$ cat config.mk
export PLATFORM = asap7
export DESIGN_NAME = fft_bfly2_pipe
export DESIGN_NICKNAME = d
export VERILOG_FILES = /design/src/rtl/fft_bfly2_pipe.sv
export SDC_FILE = /design/constraint.sdc
export NUM_CORES = 2
export LEC_CHECK = 0
export ABC_AREA = 1
export BUFFER_PORTS_ARGS = -buffer_cell BUFx2_ASAP7_75t_R
export CORE_AREA = 0.5 0.5 37.9 38.1
export CORNER = TC
export CTS_BUF_LIST = BUFx16f_ASAP7_75t_R
export DETAILED_ROUTE_END_ITERATION = 8
export DIE_AREA = 0 0 38.4 38.6
export GPL_ROUTABILITY_DRIVEN = 0
export PLACE_DENSITY = 0.88
export SLEW_MARGIN = 10
export SYNTH_ARGS = -nofsm -noshare
export SYNTH_HDL_FRONTEND = slang
export SYNTH_SLANG_ARGS = --single-unit
$ cat constraint.sdc
# times in ps, capacitances in fF
create_clock -name clk -period 1470 [get_ports clk]
set_input_delay 294 -clock clk [delete_from_list [all_inputs] [get_ports clk]]
set_output_delay 294 -clock clk [all_outputs]
set_load 2 [all_outputs]
$ cat src/rtl/fft_bfly2_pipe.sv
// Radix-2 DIT butterfly, 3-stage elastic pipeline: y1 = x1 + x2*w', y2 = x1 - x2*w'.
// Each beat carries its own conj/scale/round modes; saturation raises a sticky flag.
module fft_bfly2_pipe #(
    parameter int DATA_INP_WD = 16,
    parameter int DATA_W_N_WD = 16,
    parameter int DATA_FRC_WD = 14,
    parameter int DATA_OUT_WD = 16
) (
    input  logic                   clk,
    input  logic                   rstn,
    input  logic                   val_i,
    output logic                   rdy_o,
    input  logic [DATA_INP_WD-1:0] dat_fft_1_re_i,
    input  logic [DATA_INP_WD-1:0] dat_fft_1_im_i,
    input  logic [DATA_INP_WD-1:0] dat_fft_2_re_i,
    input  logic [DATA_INP_WD-1:0] dat_fft_2_im_i,
    input  logic [DATA_W_N_WD-1:0] dat_wn_re_i,
    input  logic [DATA_W_N_WD-1:0] dat_wn_im_i,
    input  logic                   inv_i,
    input  logic                   scl_i,
    input  logic                   rnd_i,
    output logic                   val_o,
    input  logic                   rdy_i,
    output logic [DATA_OUT_WD-1:0] dat_fft_1_re_o,
    output logic [DATA_OUT_WD-1:0] dat_fft_1_im_o,
    output logic [DATA_OUT_WD-1:0] dat_fft_2_re_o,
    output logic [DATA_OUT_WD-1:0] dat_fft_2_im_o,
    output logic                   ovf_o,
    input  logic                   clr_ovf_i
);

    localparam int IW = DATA_INP_WD;
    localparam int WW = DATA_W_N_WD;
    localparam int FW = DATA_FRC_WD;
    localparam int OW = DATA_OUT_WD;
    localparam int STAGES = 3;
    // One extra bit so conj of the most negative twiddle stays exact
    localparam int PW = IW + WW + 1;
    localparam int AW = IW + FW;
    localparam int SW = ((PW > AW) ? PW : AW) + 2;

    localparam logic signed [SW-1:0] RND_HALF = {{(SW-1){1'b0}}, 1'b1} << (FW - 1);
    localparam logic signed [SW-1:0] SAT_MAX  = {{(SW-OW+1){1'b0}}, {(OW-1){1'b1}}};
    localparam logic signed [SW-1:0] SAT_MIN  = {{(SW-OW+1){1'b1}}, {(OW-1){1'b0}}};

    logic [STAGES:1] vld_pipe;
    logic            adv;

    // stage 1: operands and modes
    logic [IW-1:0] s1_x1re, s1_x1im, s1_x2re, s1_x2im;
    logic [WW-1:0] s1_wre, s1_wim;
    logic          s1_inv, s1_scl, s1_rnd;

    // stage 2: complex product and delayed x1
    logic [IW-1:0] s2_x1re, s2_x1im;
    logic [PW-1:0] s2_pre, s2_pim;
    logic          s2_scl, s2_rnd;

    logic signed [PW-1:0] x2re_e, x2im_e, wre_e, wim_e, wim_c, pre_c, pim_c;
    logic signed [SW-1:0] are_e, aim_e, pre_e, pim_e, t_c, r_c;
    logic signed [SW-1:0] sum_c [4];
    logic [3:0][OW-1:0]   res_c;
    logic [3:0]           sat_c;

    assign val_o = vld_pipe[STAGES];
    assign rdy_o = rdy_i || !val_o;
    assign adv   = rdy_o;

    always_comb begin
        x2re_e = PW'($signed(s1_x2re));
        x2im_e = PW'($signed(s1_x2im));
        wre_e  = PW'($signed(s1_wre));
        wim_e  = PW'($signed(s1_wim));
        wim_c  = s1_inv ? -wim_e : wim_e;
        pre_c  = x2re_e * wre_e - x2im_e * wim_c;
        pim_c  = x2re_e * wim_c + x2im_e * wre_e;
    end

    // Full-precision sums, then per-result round / shift / saturate
    always_comb begin
        are_e     = SW'($signed(s2_x1re)) <<< FW;
        aim_e     = SW'($signed(s2_x1im)) <<< FW;
        pre_e     = SW'($signed(s2_pre));
        pim_e     = SW'($signed(s2_pim));
        sum_c[0]  = are_e + pre_e;
        sum_c[1]  = aim_e + pim_e;
        sum_c[2]  = are_e - pre_e;
        sum_c[3]  = aim_e - pim_e;
        t_c       = '0;
        r_c       = '0;
        sat_c     = '0;
        res_c     = '0;
        for (int k = 0; k < 4; k++) begin
            t_c = sum_c[k] + (s2_rnd ? (RND_HALF <<< s2_scl) : SW'(0));
            r_c = s2_scl ? (t_c >>> (FW + 1)) : (t_c >>> FW);
            if (r_c > SAT_MAX) begin
                res_c[k] = SAT_MAX[OW-1:0];
                sat_c[k] = 1'b1;
            end else if (r_c < SAT_MIN) begin
                res_c[k] = SAT_MIN[OW-1:0];
                sat_c[k] = 1'b1;
            end else begin
                res_c[k] = r_c[OW-1:0];
            end
        end
    end

    always_ff @(posedge clk or negedge rstn) begin
        if (!rstn) begin
            vld_pipe       <= '0;
            s1_x1re        <= '0;
            s1_x1im        <= '0;
            s1_x2re        <= '0;
            s1_x2im        <= '0;
            s1_wre         <= '0;
            s1_wim         <= '0;
            s1_inv         <= 1'b0;
            s1_scl         <= 1'b0;
            s1_rnd         <= 1'b0;
            s2_x1re        <= '0;
            s2_x1im        <= '0;
            s2_pre         <= '0;
            s2_pim         <= '0;
            s2_scl         <= 1'b0;
            s2_rnd         <= 1'b0;
            dat_fft_1_re_o <= '0;
            dat_fft_1_im_o <= '0;
            dat_fft_2_re_o <= '0;
            dat_fft_2_im_o <= '0;
        end else if (adv) begin
            vld_pipe <= {vld_pipe[STAGES-1:1], val_i};
            s1_x1re  <= dat_fft_1_re_i;
            s1_x1im  <= dat_fft_1_im_i;
            s1_x2re  <= dat_fft_2_re_i;
            s1_x2im  <= dat_fft_2_im_i;
            s1_wre   <= dat_wn_re_i;
            s1_wim   <= dat_wn_im_i;
            s1_inv   <= inv_i;
            s1_scl   <= scl_i;
            s1_rnd   <= rnd_i;
            s2_x1re  <= s1_x1re;
            s2_x1im  <= s1_x1im;
            s2_pre   <= pre_c;
            s2_pim   <= pim_c;
            s2_scl   <= s1_scl;
            s2_rnd   <= s1_rnd;
            // bubbles leave the last result on the outputs
            if (vld_pipe[2]) begin
                dat_fft_1_re_o <= res_c[0];
                dat_fft_1_im_o <= res_c[1];
                dat_fft_2_re_o <= res_c[2];
                dat_fft_2_im_o <= res_c[3];
            end
        end
    end

    always_ff @(posedge clk or negedge rstn) begin
        if (!rstn)
            ovf_o <= 1'b0;
        else if (adv && vld_pipe[2] && |sat_c)
            ovf_o <= 1'b1;
        else if (clr_ovf_i)
            ovf_o <= 1'b0;
    end

endmodule

* Word level (Yosys, flattened, before mapping)
Index checks and enable logic that the tools add are counted.
** Storage, ports and cells
- Bits in registers :: 267
- Bits of input ports :: 104
- Output and inout bits :: 67
** Operators by class
- Order comparisons :: 8
- $mul :: 4
- Add/sub/neg operators :: 11
- Shifts and indexed selects :: 1
- Muxes and demuxes :: 24
- Reduce and logical (&&, ||, !) cells :: 7
** Operators with widths (count)
- $add A34 B35 Y35 :: 4
- $mux W16 :: 8
- $gt A21 B16 Y1 const B :: 4
- $lt A21 B16 Y1 const B :: 4
- $mux W20 :: 4
- $add A30 B33 Y34 :: 2
- $sub A30 B33 Y34 :: 2
- $mul A16 B33 Y33 :: 2
- $mul A16 B16 Y32 :: 2
- $mux W35 :: 1
- $sshl A15 B1 Y35 const A :: 1
- $add A33 B32 Y33 :: 1
- $mux W33 :: 1
- $neg A16 Y33 :: 1
- $sub A32 B33 Y33 :: 1
- $mux W1 :: 10
- $reduce_or A4 Y1 :: 1
- $logic_and A1 B1 Y1 :: 2
- $reduce_and A2 Y1 :: 1
- $reduce_bool A2 Y1 :: 1
- $logic_not A1 Y1 :: 1
- $logic_or A1 B1 Y1 :: 1

* Longest topological paths before layout
- Word-level depth :: 10
- Depth in mapped cells :: 41
- Depth with buffers taken out :: 39

* Least setup slack after synthesis
OpenSTA, ideal clock, no wires.
- Kind :: register -> register
- Start :: reg s1_wim[1]
- End :: reg s2_pre[32]
- Buffers on the path :: 4
- Clock period less this slack :: 1297.1 ps
- Stages on the path, launching flop included :: 34
- Slack :: 172.9 ps
- Setup time :: 28.5 ps
- Arrival :: 1268.5 ps
- Required time :: 1441.5 ps
- Cells stage by stage :: DFFASRHQNx1 > BUFx6f > AND2x2 > AND3x4 > AND3x1 > AND2x2 > INVx2 > NOR2x1 > AO21x1 > BUFx3 > BUFx2 > BUFx2 > NOR2x1 > FAx1 > INVx1 > FAx1 > INVx1 > XOR2x2 > AND3x1 > OAI21x1 > AND2x2 > FAx1 > FAx1 > INVx1 > FAx1 > FAx1 > XNOR2x2 > XOR2x2 > XNOR2x2 > XOR2x2 > XOR2x2 > XOR2x2 > XOR2x1 > OAI21x1
** Between the ends
- Word-level cells in the longest chain between the ends :: 4
** RTL lines
- from (decl) :: RTL line 51 : logic [WW-1:0] s1_wre, s1_wim;
- from (signal assigned) :: RTL line 137 : s1_wim <= dat_wn_im_i;
- $neg A16 Y33 :: RTL line 74 : wim_c = s1_inv ? -wim_e : wim_e;
- $mux W33 (*) :: RTL line 74
- $mul A16 B33 Y33 (*) :: RTL line 75 : pre_c = x2re_e * wre_e - x2im_e * wim_c;
- $sub A32 B33 Y33 (*) :: RTL line 75
- to (signal assigned) :: RTL line 143 : s2_pre <= pre_c;
- to (decl) :: RTL line 56 : logic [PW-1:0] s2_pre, s2_pim;
Mark *: on every way between the ends. The rest lies on a longest branch, timed or not.
A chain may end at the register's enable or synchronous reset.

* Worst setup path after layout
Same ends and word-level chain as after synthesis.

==> reports/qor.csv <==
stage,metric,value,unit
timing,RSZ-0062 raised after global routing,false,
layout,P&R area growth vs syn,3.54,%
setup_path,CP Launch Type,flop,
layout,multi-input logic area,617,um2
timing,Final min period,1404,ps
synthesis,Gate Count Post-Synth,7512,
outcome,status,"finished, final reports clean",
flow_run,MaxCap Viol Count,0,
die,DIE HEIGHT,38.6,um
synthesis,Most used DFF post-synth,DFFASRHQNx1,
synthesis,top cell type's share of synthesized area,0.260,
drt,Routed Antenna Nets,0,
synthesis,"count leader, synth",INVx1,
grt,vias in the first global route,57300,
place,Buffers on Ports,170,
synthesis,async set-reset flop share out of synthesis,1.00,
die,IO Pins,171,
drt,Via density,7.20,
drt,WL M3,10.1,mm
place,hpwl dp,15.9,mm
grt,Tot GR Track Use,0.159,
cts,CTS root buffer,BUFx16f,
timing,relative slew slack,0.206,
drt,Initial DRC Count,1742,
drt,WL M4,3.64,mm
setup_path,critical path's slowest cell,FAx1,
timing,worst-margin pin slew,254,ps
timing,"Period Utilization, post-route",0.955,
cts,postcts setup bufs,0,
timing,Fin. Hold Viols,0,
setup_path,Critical Path Start,s1_wim[1]$_DFFE_PN0P_,
cts,total CTS buffers,19,
synthesis,"Seq/Total Area, Yosys",0.121,
cts,worst skew pair latency,84,ps
cts,CTS tree,built,
synthesis,"top cells by count, synth","2078 x INVx1, 1127 x NOR2x1, 1061 x FAx1",
grt,first-pass GRT wire length,30.0,mm
synthesis,syn avg cell area,0.111,um2
place,placed cell areas,854,um2
layout,FILL cells,6159,
cts,post_cts resized,0,
cts,"CTS clk-pin slew, worst paths",18,ps
worst_hold_path,min-delay src,s2_pim[7]$_DFFE_PN0P_,
timing,hold_ws,57.7,ps
die,Core Region,1400,um2
synthesis,register bit total from synthesis,267,
setup_path,CP dominant cell by count,FAx1,
setup_path,CP Class,flop to flop,
timing,Fin Setup TNS,0,ps
layout,Ant. Diodes,0,
grt,GRT overflow,0,
layout,design area,863,um2
cts,CTS sink count,267,
setup_path,CP Max Fanout,8,
setup_path,CP Data Arrival Time,1461,ps
timing,max-slew violations,0,
timing,Final setup viols,0,
setup_path,r2r worst-path depth,31,
cts,CTS Hold Bufs,0,
drt,via count,58400,
timing,fmax,712,MHz
grt,largest net degree at the start of global routing,125,
worst_hold_path,Hold WC Path Type,flop to flop,
drt,wire length on M2,4.81,mm
drt,DR DRC count,0,
synthesis,Synth area leaders,"FAx1 26%, DFFASRHQNx1 12%, NOR2x1 12%",
layout,share of layout cells above drive strength 1,0.204,
synthesis,post-synth cell types,45,
die,Rows,139,
drt,TritonRoute pass-1 iters,8,
setup_path,Critical Path Sink Type,flop,
die,Initial Util,0.595,
drt,wire length per cell,2.39,um
cts,deepest clock path buffer count,3,
layout,Layout Nets,8921,
worst_hold_path,worst hold stages,1,
die,die area,1480,um2
synthesis,number of synthesis warnings,1,
synthesis,Post-Syn Area,833,um2
drt,drt total wl,19.4,mm
timing,Setup Skew,12.0,ps
die,Chip Width,38.4,um
synthesis,Yosys top cell by area,FAx1,
setup_path,CP required,1527,ps
layout,register area,101,um2
cts,H-tree depth,1,
setup_path,worst reg2reg startpoint,s1_wim[1]$_DFFE_PN0P_,
setup_path,Critical Path Max Stage Delay,175,ps
==> final cells by class <==
type / count / area share
Tap cell: 348 / 0.0118
Multi-Input combinational cell: 4836 / 0.715
Sequential cell: 267 / 0.117
Tie cell: 267 / 0.0135
Timing Repair Buffer: 279 / 0.0261
Clock inverter: 15 / 0.00296
Inverter: 2086 / 0.106
Clock buffer: 19 / 0.00706
==> path summary, 6_finish.rpt <==
| kind | end | slack (ps) |
|---|---|---|
| max reg2reg | s2_pre[32]$_DFFE_PN0P_ | 66 |
| max | s2_pre[32]$_DFFE_PN0P_ | 66 |
| max in group asynchronous | s1_wre[13]$_DFFE_PN0P_ | 1066 |
| min in group asynchronous | dat_fft_1_re_o[7]$_DFFE_PN0P_ | 218 |
| min | s2_pim[7]$_DFFE_PN0P_ | 58 |
| min reg2reg | s2_pim[7]$_DFFE_PN0P_ | 58 |
==> layout by cell type, fill, tap and decap left out, drive strengths merged, types with 43 or more instances in the layout <==
cell / synthesis / routed
OR3: 47 / 47
NAND2: 386 / 386
FA: 1061 / 1061
AND3: 81 / 81
DFFASRHQN: 267 / 267
BUF: 322 / 298
OAI21: 103 / 103
XNOR2: 113 / 113
NOR2: 1130 / 1130
AOI21: 81 / 81
AO32: 51 / 51
XOR2: 608 / 608
AO21: 523 / 523
AOI22: 43 / 43
AND2: 419 / 419
INV: 2086 / 2097
TIEHI: 1 / 267
==> metrics by stage <==
step                 util  setup slack (ps)  instances
detailed placement  0.610              89.7       8083
global route        0.616              17.1       8117
CTS                 0.616              70.3       8117
global placement    0.610               103       8083
finish              0.616              66.3       8117
floorplan               -               173       7778
==> cells by family (layout without fill, tap and decap cells) <==
kind of cell | count (synthesis) | after routing | share of synthesized area
other | 1 | 267 | 0.0000525
AOI/OAI and AO/OA | 900 | 900 | 0.111
xor gates and xnor gates | 721 | 721 | 0.139
and+or+nand+nor | 2114 | 2114 | 0.225
adders and majority gates | 1101 | 1101 | 0.266
buffers and inverters | 2408 | 2399 | 0.138
DFF | 267 | 267 | 0.121
==> critical path, delay by kind of cell, from the launching register on <==
kind / cells / cell delay (ps)
AO/OA/AOI/OAI: 3 / 100
AND/OR/NAND/NOR: 10 / 269
XOR/XNOR: 2 / 57
buffers and inverters: 8 / 237
flip-flops: 1 / 84
adder cells (fa/ha/maj): 8 / 616
==> sequential cells by signal (all words and copies together) (netlist names) <==
register / cells
dat_fft_1_im_o: 16
dat_fft_1_re_o: 16
dat_fft_2_im_o: 16
dat_fft_2_re_o: 16
ovf_o: 1
s1_inv: 1
s1_rnd: 1
s1_scl: 1
s1_wim: 16
s1_wre: 16
s1_x1im: 16
s1_x1re: 16
s1_x2im: 16
s1_x2re: 16
s2_pim: 33
s2_pre: 33
s2_rnd: 1
s2_scl: 1
s2_x1im: 16
s2_x1re: 16
vld_pipe: 3
==> metal layers <==
metal | vias to the layer above | part of all wire | GRT usage
M1 | 19600 | - | -
M7 | - | 0.00077 | 0.00105
M6 | 4 | 0.00062 | 0.0000839
M3 | 5632 | 0.52 | 0.349
M2 | 32600 | 0.25 | 0.338
M5 | 24 | 0.042 | 0.0369
M4 | 589 | 0.19 | 0.0507
Power is not shown: default switching activity piles up to over one toggle a cycle in this logic, so the estimate is an artifact.
